`src/rtl/alu_arbiter.sv`:
```
// Round-robin arbiter/sequencer sharing one combinational ALU between two requesters.
// Each operation runs IDLE (accept) -> EXEC (ALU driven from registers) -> RESP (tagged result held).
module alu_arbiter #(
    parameter int WIDTH = 32
) (
    input  logic             clk,
    input  logic             rst_n,

    input  logic             req0_valid,
    output logic             req0_ready,
    input  logic [WIDTH-1:0] req0_a,
    input  logic [WIDTH-1:0] req0_b,
    input  logic [3:0]       req0_func,
    input  logic [6:0]       req0_opcode,

    input  logic             req1_valid,
    output logic             req1_ready,
    input  logic [WIDTH-1:0] req1_a,
    input  logic [WIDTH-1:0] req1_b,
    input  logic [3:0]       req1_func,
    input  logic [6:0]       req1_opcode,

    output logic [WIDTH-1:0] alu_a,
    output logic [WIDTH-1:0] alu_b,
    output logic [3:0]       alu_func,
    output logic [6:0]       alu_opcode,
    input  logic [WIDTH-1:0] alu_out,
    input  logic             alu_branch,

    output logic             rsp_valid,
    input  logic             rsp_ready,
    output logic             rsp_id,
    output logic [WIDTH-1:0] rsp_result,
    output logic             rsp_branch,

    output logic             busy,
    output logic [1:0]       dbg_state
);

    // Handshakes: a transfer happens on a cycle where valid & ready are both high at the
    // rising edge. Requesters hold their payload while valid is high and not yet accepted;
    // ready may depend combinationally on valid, valid must never depend on ready.
    typedef enum logic [1:0] {
        S_IDLE = 2'd0,
        S_EXEC = 2'd1,
        S_RESP = 2'd2
    } state_t;

    state_t state;
    state_t state_next;

    logic   last_grant;
    logic   hold_id;
    logic   grant0;
    logic   grant1;
    logic   accept;

    always_ff @(posedge clk or negedge rst_n) begin
        if (!rst_n) begin
            state <= S_IDLE;
        end else begin
            state <= state_next;
        end
    end

    always_comb begin
        state_next = state;
        grant0     = 1'b0;
        grant1     = 1'b0;
        accept     = 1'b0;
        case (state)
            S_IDLE: begin
                // On a tie the requester that did not win last time goes first.
                grant0 = req0_valid & (~req1_valid | last_grant);
                grant1 = req1_valid & ~grant0;
                accept = grant0 | grant1;
                if (accept) begin
                    state_next = S_EXEC;
                end
            end
            S_EXEC: begin
                state_next = S_RESP;
            end
            S_RESP: begin
                if (rsp_ready) begin
                    state_next = S_IDLE;
                end
            end
            default: begin
                state_next = S_IDLE;
            end
        endcase
    end

    // Gating with rst_n keeps ready low while reset is held even if valid is high.
    assign req0_ready = rst_n & grant0;
    assign req1_ready = rst_n & grant1;

    assign rsp_valid  = (state == S_RESP);
    assign busy       = (state != S_IDLE);
    assign dbg_state  = state;

    // The ALU drive registers double as the request holding registers.
    always_ff @(posedge clk or negedge rst_n) begin
        if (!rst_n) begin
            alu_a      <= '0;
            alu_b      <= '0;
            alu_func   <= '0;
            alu_opcode <= '0;
            hold_id    <= 1'b0;
            last_grant <= 1'b1;
        end else if (accept) begin
            alu_a      <= grant1 ? req1_a      : req0_a;
            alu_b      <= grant1 ? req1_b      : req0_b;
            alu_func   <= grant1 ? req1_func   : req0_func;
            alu_opcode <= grant1 ? req1_opcode : req0_opcode;
            hold_id    <= grant1;
            last_grant <= grant1;
        end
    end

    always_ff @(posedge clk or negedge rst_n) begin
        if (!rst_n) begin
            rsp_id     <= 1'b0;
            rsp_result <= '0;
            rsp_branch <= 1'b0;
        end else if (state == S_EXEC) begin
            rsp_id     <= hold_id;
            rsp_result <= alu_out;
            rsp_branch <= alu_branch;
        end
    end

endmodule

```
`config.mk`:
```
export PLATFORM = ihp-sg13g2
export DESIGN_NAME = alu_arbiter
export DESIGN_NICKNAME = d
export VERILOG_FILES = /design/src/rtl/alu_arbiter.sv
export SDC_FILE = /design/constraint.sdc
export NUM_CORES = 1
export LEC_CHECK = 0
export BUFFER_PORTS_ARGS = -buffer_cell sg13g2_buf_2
export CAP_MARGIN = 40
export CELL_PAD_IN_SITES_DETAIL_PLACEMENT = 1
export CELL_PAD_IN_SITES_GLOBAL_PLACEMENT = 2
export CORE_MARGIN = 22
export CORE_UTILIZATION = 33
export DETAILED_ROUTE_END_ITERATION = 10
export GPL_TIMING_DRIVEN = 0
export PLACE_DENSITY = 0.93
export SLEW_MARGIN = 30
export SYNTH_ARGS = -nofsm -noshare
export SYNTH_HDL_FRONTEND = slang
export SYNTH_SLANG_ARGS = --single-unit
```
`constraint.sdc`:
```
create_clock -name clk -period 1.9 [get_ports clk]
set_clock_uncertainty 0.1 [all_clocks]
set_input_delay 0.57 -clock clk [delete_from_list [all_inputs] [get_ports clk]]
set_output_delay 0.57 -clock clk [all_outputs]
set_load 0.005 [all_outputs]
```
==> Word level (Yosys, flattened, before mapping) <==
Cells that the tools add are included.
{ "totals": {"in_bits": 188, "reg_bits": 113} }
{ "op_classes": {"n_eq_ne": 4, "n_mux": 10, "n_bitwise": 8, "reduce_logical": 3} }
{ "op_table": {"columns": ["op", "n"], "rows": [
  ["2-to-1 mux 32 bit", 2],
  ["2-to-1 mux 7 bit", 1],
  ["case mux 2 bit (3 select lines)", 1],
  ["AND 1 bit", 4],
  ["2-to-1 mux 2 bit", 2],
  ["2-to-1 mux 4 bit", 1],
  ["2-to-1 mux 1 bit", 3],
  ["== test 2 x 1 -> 1 bit (second input constant)", 1],
  ["== test 2 bit (second input constant)", 1],
  ["zero test 2 bit", 1],
  ["!= test 2 x 1 -> 1 bit (second input constant)", 1],
  ["!= test 2 bit (second input constant)", 1],
  ["NOT 1 bit", 2],
  ["OR 1 bit", 2],
  ["AND reduction 2 bit", 1],
  ["nonzero test 2 bit", 1]
]} }

==> Longest topological paths before layout <==
Gate-level depths: netlist of run 1.
{ "depth": {"ltp_word": 8, "ltp_mapped": 7, "ltp_nobuf": 4} }

==> Worst setup path after synthesis of run 1 <==
No wires, ideal clock.
{ "synth_path": {"path_type": "input port to output port", "start": "in req0_valid", "end": "out req1_ready", "slack_ns": 0.158, "path_buffers": 4, "t_arrival_ns": 1.072, "required_ns": 1.230, "stages": 6, "cell_sequence": "buf_8 > nand2b_1 > buf_2 > buf_8 > buf_8 > and4_1"} }
{ "synth_between": {"elab_chain_len": 5} }
{ "synth_lines": {"columns": ["element", "line_no", "rtl"], "rows": [
  ["start: declaration", "9", "input logic req0_valid,"],
  ["AND 1 bit", "74", "grant0 = req0_valid & (~req1_valid | last_grant);"],
  ["NOT 1 bit", "75", "grant1 = req1_valid & ~grant0;"],
  ["AND 1 bit", "75", null],
  ["2-to-1 mux 1 bit", "71", "case (state)"],
  ["AND 1 bit", "97", "assign req1_ready = rst_n & grant1;"],
  ["end: declaration", "17", "output logic req1_ready,"]
]} }
Every way passes these cells.

==> Worst setup path in the final report of run 1 <==
{ "layout_path": {"start": "in req1_valid", "end": "out req1_ready"} }
{ "layout_between": {"elab_chain_len": 7} }
{ "layout_lines": {"columns": ["element", "line_no", "rtl"], "rows": [
  ["start: declaration", "16", "input logic req1_valid,"],
  ["NOT 1 bit", "74", null],
  ["OR 1 bit", "74", null],
  ["AND 1 bit", "74", null],
  ["NOT 1 bit", "75", null],
  ["AND 1 bit *", "75", null],
  ["2-to-1 mux 1 bit *", "71", null],
  ["AND 1 bit *", "97", null]
]} }
Every way passes the cells marked *; elsewhere a longest branch is shown, timed or not.

==> results of run 1 <==
metal layers:
layer   up-vias  part of all wire, %
Metal1     3100                    -
Metal3      132                   46
Metal5        -                0.010
Metal4        2                  2.0
Metal2     3160                   52
cell usage after synthesis:
cell type / n / area [um2]
nor2_2: 2 / 21.8
and4_1: 1 / 14.5
buf_8: 21 / 495
a21o_1: 1 / 12.7
nor2b_1: 2 / 18.1
inv_8: 1 / 18.1
o21ai_1: 76 / 689
buf_1: 10 / 72.6
nand2b_1: 2 / 18.1
nor2_1: 2 / 14.5
nand3_1: 75 / 680
buf_2: 31 / 281
nand4_1: 150 / 1630
nand2_2: 1 / 10.9
dfrbpq_1: 113 / 5540
and3_2: 1 / 12.7
inv_1: 1 / 5.44
a21oi_1: 1 / 9.07
buf_4: 11 / 160
and2_1: 1 / 9.07
mux2_1: 34 / 617
logic make-up (layout without fill, tap and decap cells):
logic type	Yosys count	after routing
flops	113	113
compound gates	78	78
buf+inv	75	541
simple gates	237	237
mux	34	34
worst paths after layout:
kind                       slack (ns)            from             end
min                              0.21  rsp_result[16]  rsp_result[16]
max reg2reg                      0.30    dbg_state[0]       alu_b[16]
min in group asynchronous        0.40           rst_n    dbg_state[0]
min reg2reg                      0.21  rsp_result[16]  rsp_result[16]
max in group asynchronous        0.49           rst_n     alu_func[0]
max                              0.05      req1_valid      req1_ready
critical path, cell delays in order:
cell and delay (ns):
buf_8 0.07, buf_8 0.07, buf_8 0.08, buf_8 0.07
buf_8 0.07, and4_1 0.15, buf_2 0.08
power by group through the flow:
stage | Sequential (mW) | Clock [mW] | Combinational (mW)
after floorplan | 5.21 | 0 | 2.08
after global placement | 5.22 | 0 | 3.83
after detailed placement | 5.26 | 0 | 4.16
after CTS | 5.26 | 3.57 | 4.53
after global routing | 5.35 | 3.71 | 4.81
final | 5.25 | 3.55 | 4.41
timing repair:
item                       4_1_cts  5_1_grt
setup buffers                   12        6
setup endpoints to repair       56        3
pin swaps                        2        1
gates resized for setup         42       10
state kept, by name (all words and copies together), names as in the netlist:
signal	flops
alu_a	32
alu_b	32
rsp_result	32
alu_opcode	7
alu_func	4
dbg_state	2
hold_id	1
last_grant	1
rsp_branch	1
rsp_id	1
cell type report:
class	count	area share, %
timing repair buffer	405	23.6
multi-input combinational	349	24.1
inverter	2	0.151
buffer	70	6.66
clock buffer	49	9.60
clock inverter	15	0.521
sequential	113	35.4
==> run metrics, run 1 <==
IO Count between 300 and 400; failing checks fanout limit; final non-filler cell total between 1000 and 1500; commonest non-fill, non-tap cells in the layout 327 x buf_2, 150 x nand4_1, 110 x dfrbpq_1; first-pass GRT wire length 57500 um; post-synthesis mux area share 5.97%; number of synthesized register bits around 110; Hold Slack about 0.21 ns; Metal2 GRT Util 26.8%; Core ar. roughly 31000 um2; DRC viols 0; Initial Utilization about 34%; CTS root buf buf_8; GRT Overall Usage roughly 11%; # fillers approximately 2100; final setup violation count 0; drt first pass iters 5; Static Leak about 1000 nW; largest net degree at the start of global routing 17; largest family of logic cells by synthesized area simple AND/OR/NAND/NOR gates; clock period minus worst slack roughly 1.8 ns; kind of end point of the critical path output pin; Routed Metal4 length between 700 and 800 um; count of input and output buffers 300; DP HPWL 31600 um; vias in the first global route 6952; grt ovf 0; Syn-to-layout area delta 51.6%; Mapped Cells about 540; Synth cell types 21; most common cell after layout, fill and taps aside buf_2; Final Hold Fails 0; switch share between 20% and 30%; die footprint 48800 um2; Post-CTS Hold Buffers 0; Antenna diodes 0; detailed router's first-iteration violation count 351; CP Class in2out; max-cap violations 0; final period utilization between 90% and 100%; R2R cell count 10; Sequential Power Share around two fifths; multi-input logic area roughly 3800 um2; PwrDens ~840 nW/um2; startpoint class of the critical path input pin; Design Area, Final between 15000 and 20000 um2; Synth Cell Area between 10000 and 15000 um2; pre-CTS setup slack -0.520 ns; drt total wl between 40000 and 50000 um; Final Power approximately 13 mW; WHS Path Cells 1; post-synthesis net count just over 700; sequential area share after synthesis 53.6%; fraction of layout cells with a size suffix above 1 about 43%; critical path required time approximately 1.2 ns; Metal2 wire length ~21000 um; Comb pwr share around 33%; Die Y-Extent around 220 um; NetSw 3.66 mW; row count 46; placed instance area 13700 um2; grt peak-use layer Metal2; worst vdd ir 0.0147 V; gpl congestion between 0.5 and 0.6; actual slew at the worst max-slew pin between 0.2 and 0.3 ns; Pins Over Slew Limit 0; clk slew on worst S/H paths about 0.020 ns; clock latency on the worst-skew pair roughly 0.36 ns; initial antenna violation count 0; CTS max path bufs 3; Nets around 1200; Final WS setup approximately 0.053 ns; Max FO, Critical Path 8; hold crit path type reg2reg; Worst slew margin between 80% and 90%; clock power share 26.9%; Final Core Density between 50% and 60%; post-route setup TNS 0 ns; status complete, but fails checks; Die Width about 220 um; clock sink count 113; TAP cells 0; FF+latch area 5540 um2; CTS tree done; max-fanout violation count 1; Antenna Nets Post-Route 0; Data arrival, critical path ~1.2 ns; H-tree levels 5; Simple-Gate Fraction of Synth Area between 20% and 30%; Avg Synthesized Cell Area between 15 and 20 um2; Compound-Gate Fraction of Synth Area approximately 6.9%; xor and xnor area share after synthesis 0%; YS warnings 1; Placed Instances about 900; Routed WL per cell 40.0 um; via count approximately 6400; upper clock frequency limit 541 MHz; Metal4 usage less than 1%; cts bufs inserted slightly below 50; routed wl Metal3 18300 um; Via density 6.37; Int Power ~9.6 mW; GR Util Metal3 17.2%
Power figures use the tool's default switching activity.
==> run 2: changes to the inputs <==
==> constraint.sdc (replaced) <==
create_clock -name clk -period 1.9 [get_ports clk]
set_clock_uncertainty 0.1 [all_clocks]
set_input_delay 0.38 -clock clk [delete_from_list [all_inputs] [get_ports clk]]
set_output_delay 0.38 -clock clk [all_outputs]
set_load 0.005 [all_outputs]
==> run 2 against run 1 <==
Against the previous run:
- the run still ends with fanout limit unresolved
- total power is 0.34% higher
- core utilization decreased by 0.43 points
- die area unchanged
- fmax up 1.4%
- global-route usage decreased by 0.080 points
- sequential cell count unchanged
- first-iteration DRC count increased by 0.28%
- setup slack better by 0.025 ns
- final area fell by 0.83%
- largest cell class unchanged
==> run metrics, run 2 (synthesized netlist as in run 1, its figures left out) <==
vias in the first global route 6889 (-0.91%); final setup violation count 0 (unchanged); PwrDens 854 nW/um2 (+1.2%); Data arrival, critical path 1.34 ns (+0.16 ns); multi-input logic area 3770 um2 (unchanged); gpl congestion 0.598 (unchanged); R2R cell count 10 (unchanged); Max FO, Critical Path 5 (-3); via count 6382 (-0.19%); critical path required time 1.42 ns (+0.19 ns); Placed Instances 927 (unchanged); Syn-to-layout area delta 50.4%; most common cell after layout, fill and taps aside buf_2; CP Launch Point rst_n; H-tree levels 5 (unchanged); CTS max path bufs 3 (unchanged); top flop regs alu_a: 32 flops, alu_b: 32 flops, rsp_result: 32 flops; pre-CTS setup slack -0.315 ns (+0.204 ns); Antenna Nets Post-Route 0 (unchanged); drt total wl 39900 um (-0.49%); kind of end point of the critical path output pin; IO Count 303 (unchanged); routed wl Metal3 18200 um (-0.43%); DP HPWL 31600 um (unchanged); Worst R2R Start dbg_state[0]; Final Hold Fails 0 (unchanged); detailed router's first-iteration violation count 352 (+0.28%); TAP cells 0 (unchanged); # fillers 2093 (+0.63%); first-pass GRT wire length 57000 um (-0.80%); Static Leak 987 nW (+0.49%); clock sink count 113 (unchanged); commonest non-fill, non-tap cells in the layout 333 x buf_2, 150 x nand4_1, 110 x dfrbpq_1; count of input and output buffers 300 (unchanged); Die Y-Extent 221 um (unchanged); final period utilization 95.9% (-1.3 points); Die Width 221 um (unchanged); fraction of layout cells with a size suffix above 1 43.0% (+0.10 points); row count 46 (unchanged); die footprint 48800 um2 (unchanged); CTS root buf buf_8; Worst Setup EP req1_ready; upper clock frequency limit 549 MHz (+1.4%); clk slew on worst S/H paths 0.02 ns (about the same); grt ovf 0 (unchanged); startpoint class of the critical path input pin; Initial Utilization 33.6% (unchanged); flop2flop setup slack 0.36 ns (+0.06 ns); Hold Path Origin alu_out[28]; Antenna diodes 0 (unchanged); Final Core Density 50.6% (-0.43 points); post-route setup TNS 0 ns (unchanged); clock period minus worst slack 1.82 ns (-0.0255 ns); CTS tree done; actual slew at the worst max-slew pin 0.282 ns (-0.00581 ns); Worst slew margin 88.8% (+0.23 points); Routed Metal4 length 728 um (-8.9%); max-fanout violation count 1 (unchanged); Metal2 wire length 21000 um (-0.21%); max-cap violations 0 (unchanged); Nets 1171 (-0.59%); Hold Slack 0.0998 ns (-0.115 ns); worst vdd ir 0.0172 V (+17%); largest net degree at the start of global routing 17 (unchanged); Final WS setup 0.0785 ns (+0.0255 ns); cts bufs inserted 49 (unchanged); Pins Over Slew Limit 0 (unchanged); clock latency on the worst-skew pair 0.37 ns (about the same); GRT Overall Usage 10.7% (-0.080 points); Core ar. 30700 um2 (unchanged); CP Class in2out; drt first pass iters 4 (-1); initial antenna violation count 0 (unchanged); final non-filler cell total 996 (-0.70%); DRC viols 0 (unchanged); reg2reg end alu_b[16]; status complete, but fails checks; Routed WL per cell 40.1 um (+0.21%); Via density 6.41 (+0.51%); Post-CTS Hold Buffers 0 (unchanged); failing checks fanout limit; FF+latch area 5540 um2 (unchanged); hold crit path type in2reg
## run 2: final cells by class
| type | instances | area share [%] |
|---|---|---|
| plain buffers | 72 | 6.78 |
| clock buffers | 49 | 9.68 |
| clock inverters | 15 | 0.526 |
| flip-flops and latches | 113 | 35.7 |
| multi-input cells | 349 | 24.3 |
| inverters | 2 | 0.152 |
| repair buffers | 396 | 22.9 |
## run 2: routing by layer
metal	GRT usage, %	part of all wire (%)	up-vias
Metal1	-	-	3084
Metal2	26.7	53	3173
Metal3	17.1	46	125
Metal4	0.173	1.8	0
Metal5	0	0	-
## run 2: critical path, cell delays in order
cell    delay, ns
buf_2        0.05
buf_1        0.18
buf_2        0.17
buf_1        0.15
buf_1        0.16
and4_1       0.17
buf_2        0.08
## run 2: how the worst min path moves through the flow
stage                     slack, ns  cells after the start             end
after floorplan                0.16                      2         hold_id
after global placement         0.21                      1  rsp_result[24]
after detailed placement       0.21                      1  rsp_result[17]
after CTS                      0.07                      2  rsp_result[28]
after global routing           0.07                      2  rsp_result[25]
final                           0.1                      2  rsp_result[28]
## run 2: stage by stage
stage | cell area [um2] | total power [mW]
3_3_place_gp | 13100 | 9.05
2_1_floorplan | 10300 | 7.29
6_report | 15500 | 13.3
3_5_place_dp | 13700 | 9.42
5_1_grt | 15500 | 13.9
4_1_cts | 15400 | 13.2
## run 2: timing repair
action	CTS	global route
pin swaps	0	1
setup endpoints to repair	55	2
resized for setup	19	8
setup buffers	0	6
## run 2: power breakdown
part | internal, mW | switching, mW | total [mW]
clock network | 2.52 | 1.04 | 3.55
logic | 2.23 | 2.22 | 4.45
registers | 4.85 | 0.409 | 5.26
total | 9.60 | 3.66 | 13.3
==> run 3: changes to the inputs <==
- REMOVE_ABC_BUFFERS: unset -> 1
- SLEW_MARGIN: 30 -> unset
==> run 3 against run 2 <==
Against the previous run:
- the run still ends with fanout limit unresolved
- first-iteration DRC count fell by 32%
- core utilization fell by 2.8 points
- fmax barely moved
- total power fell by 5.5%
- register-to-register slack got worse by 0.03 ns
- sequential cell count did not move
- routed wire length barely moved
- non-clock buffer count fell by 33
- sequential power barely moved
- critical path depth did not move
==> run metrics, run 3 (synthesized netlist as in run 1, its figures left out) <==
Core ar. 30700 um2 (unchanged); clock sink count 113 (unchanged); placed instance area 13000 um2 (-4.9%); CTS max path bufs 3 (unchanged); flop2flop setup slack 0.33 ns (-0.03 ns); Initial Utilization 33.6% (unchanged); Pins Over Slew Limit 0 (unchanged); Sequential Power Share 41.9% (+2.2 points); final setup violation count 0 (unchanged); drt first pass iters 4 (unchanged); worst vdd ir 0.00959 V (-44%); max layer used Metal4; Die Width 221 um (unchanged); Worst path max stage delay 0.19 ns (about the same); status complete, but fails checks; critical path required time 1.42 ns (about the same); startpoint class of the critical path input pin; vias in the first global route 6791 (-1.4%); cts bufs inserted 49 (unchanged); Final Hold Fails 0 (unchanged); Routed WL per cell 41.5 um (+3.5%); Hold Slack 0.104 ns (+0.00379 ns); CP Depth 7 (unchanged); gpl congestion 0.618 (+3.3%); kind of end point of the critical path output pin; IO Count 303 (unchanged); via count 6190 (-3.0%); CTS root buf buf_8; NetSw 3.53 mW (-3.7%); CTS tree done; multi-input logic area 3760 um2 (-0.14%); pre-CTS setup slack -0.530 ns (-0.215 ns); Antenna Nets Post-Route 0 (unchanged); crit-path leading delay family buffers and inverters; TAP cells 0 (unchanged); max-cap violations 0 (unchanged); FF+latch area 5540 um2 (about the same); Worst R2R Start dbg_state[0]; R2R cell count 7 (-3); Data arrival, critical path 1.34 ns (about the same); # fillers 2116 (+1.1%); Final WS setup 0.0794 ns (+0.000892 ns); drt total wl 40000 um (about the same); max-fanout violation count 1 (unchanged); grt ovf 0 (unchanged); switch share 28.1% (+0.51 points); actual slew at the worst max-slew pin 0.260 ns (-0.0221 ns); Hold Path Origin req0_b[17]; Comb pwr share 29.6% (-3.9 points); Syn-to-layout area delta 41.9%; crit-path cells buf_2 > buf_2 > buf_2 > nand2b_1 > buf_2 > and4_1 > buf_2; largest net degree at the start of global routing 17 (unchanged); first-pass GRT wire length 57400 um (+0.67%); final period utilization 95.8% (about the same); hold crit path type in2reg; H-tree levels 5 (unchanged); RSZ-0062 raised after global routing no; Worst Setup EP req1_ready; clock latency on the worst-skew pair 0.37 ns (about the same); Max FO, Critical Path 8 (+3); row count 46 (unchanged); Int Power 9.01 mW (-6.2%); PwrDens 855 nW/um2 (+0.13%); most used cell, CP buf_2; count of input and output buffers 302 (+0.67%); DRC viols 0 (unchanged); reg2reg end alu_a[30]; clk slew on worst S/H paths 0.03 ns (about the same); Post-CTS Hold Buffers 0 (unchanged); Design Area, Final 14700 um2 (-5.6%); Final Power 12.5 mW (-5.5%); CP Launch Point req0_valid; commonest non-fill, non-tap cells in the layout 316 x buf_2, 150 x nand4_1, 116 x buf_1; GRT Overall Usage 10.8% (+0.040 points); DP HPWL 31300 um (-1.1%); clock power share 28.5% (+1.7 points); Via density 6.43 (+0.32%); WHS Path Cells 3 (+1); most common cell after layout, fill and taps aside buf_2; upper clock frequency limit 549 MHz (about the same); slowest CP cell and4_1; die footprint 48800 um2 (unchanged); Routed Metal4 length 492 um (-32%); Metal2 wire length 19200 um (-8.7%); fraction of layout cells with a size suffix above 1 38.7% (-4.2 points); Static Leak 1030 nW (+3.9%); top flop regs alu_a: 32 flops, alu_b: 32 flops, rsp_result: 32 flops; WP buf/inv 5 (-1); Die Y-Extent 221 um (unchanged); Worst slew margin 89.6% (+0.88 points); clock period minus worst slack 1.82 ns (-0.000892 ns); initial antenna violation count 0 (unchanged); routed wl Metal3 20300 um (+12%); Antenna diodes 0 (unchanged); detailed router's first-iteration violation count 239 (-32%); CP Class in2out; failing checks fanout limit; Nets 1138 (-2.8%)
run 3: changes by cell type in the layout (fill, tap and decap cells not counted), sizes merged:
cell / delta
buf: -33
run 3: metal layers:
layer	up-vias	GRT usage, %
Metal1	3014	-
Metal2	3082	24.5
Metal3	94	19.0
Metal4	0	0.164
Metal5	-	0
run 3: per-stage QoR:
| step | utilization, % | instances | TNS [ns] |
|---|---|---|---|
| 4_1_cts | 47.6 | 963 | 0 |
| 3_3_place_gp | 39.3 | 766 | -209.80 |
| 6_report | 47.7 | 963 | 0 |
| 5_1_grt | 47.7 | 963 | 0 |
| 3_5_place_dp | 42.4 | 900 | -20.71 |
| 2_1_floorplan | - | 464 | -66.44 |
run 3: layout make-up:
cell class,instances,share of cell area [%]
multi-input combinational,349,25.7
timing repair buffer,435,25.6
clock inverter,15,0.557
sequential,113,37.8
inverter,2,0.161
clock buffer,49,10.3
run 3: tightest hold or removal path, delay by kind of cell:
kind	cells	cell delay [ns]
simple gates	2	0.09
buf+inv	1	0.06
run 3: worst min path at each step:
stage / endpoint
6_report: alu_b[17]
5_1_grt: alu_b[20]
4_1_cts: rsp_result[23]
3_5_place_dp: hold_id
3_3_place_gp: hold_id
2_1_floorplan: hold_id
run 3: power by group through the flow:
stage	registers [mW]	logic [mW]	clock network, mW
4_1_cts	5.24	3.70	3.59
6_report	5.25	3.71	3.58
3_5_place_dp	5.24	3.65	0
3_3_place_gp	5.16	3.08	0
5_1_grt	5.33	4.07	3.73
2_1_floorplan	5.21	1.61	0
run 3: repair_timing:
item / CTS / global route
endpoints found under the setup margin: 24 / 20
pin swaps: 1 / 0
resized for setup: 13 / 7
gates cloned: 0 / 0
setup buffers: 4 / 0
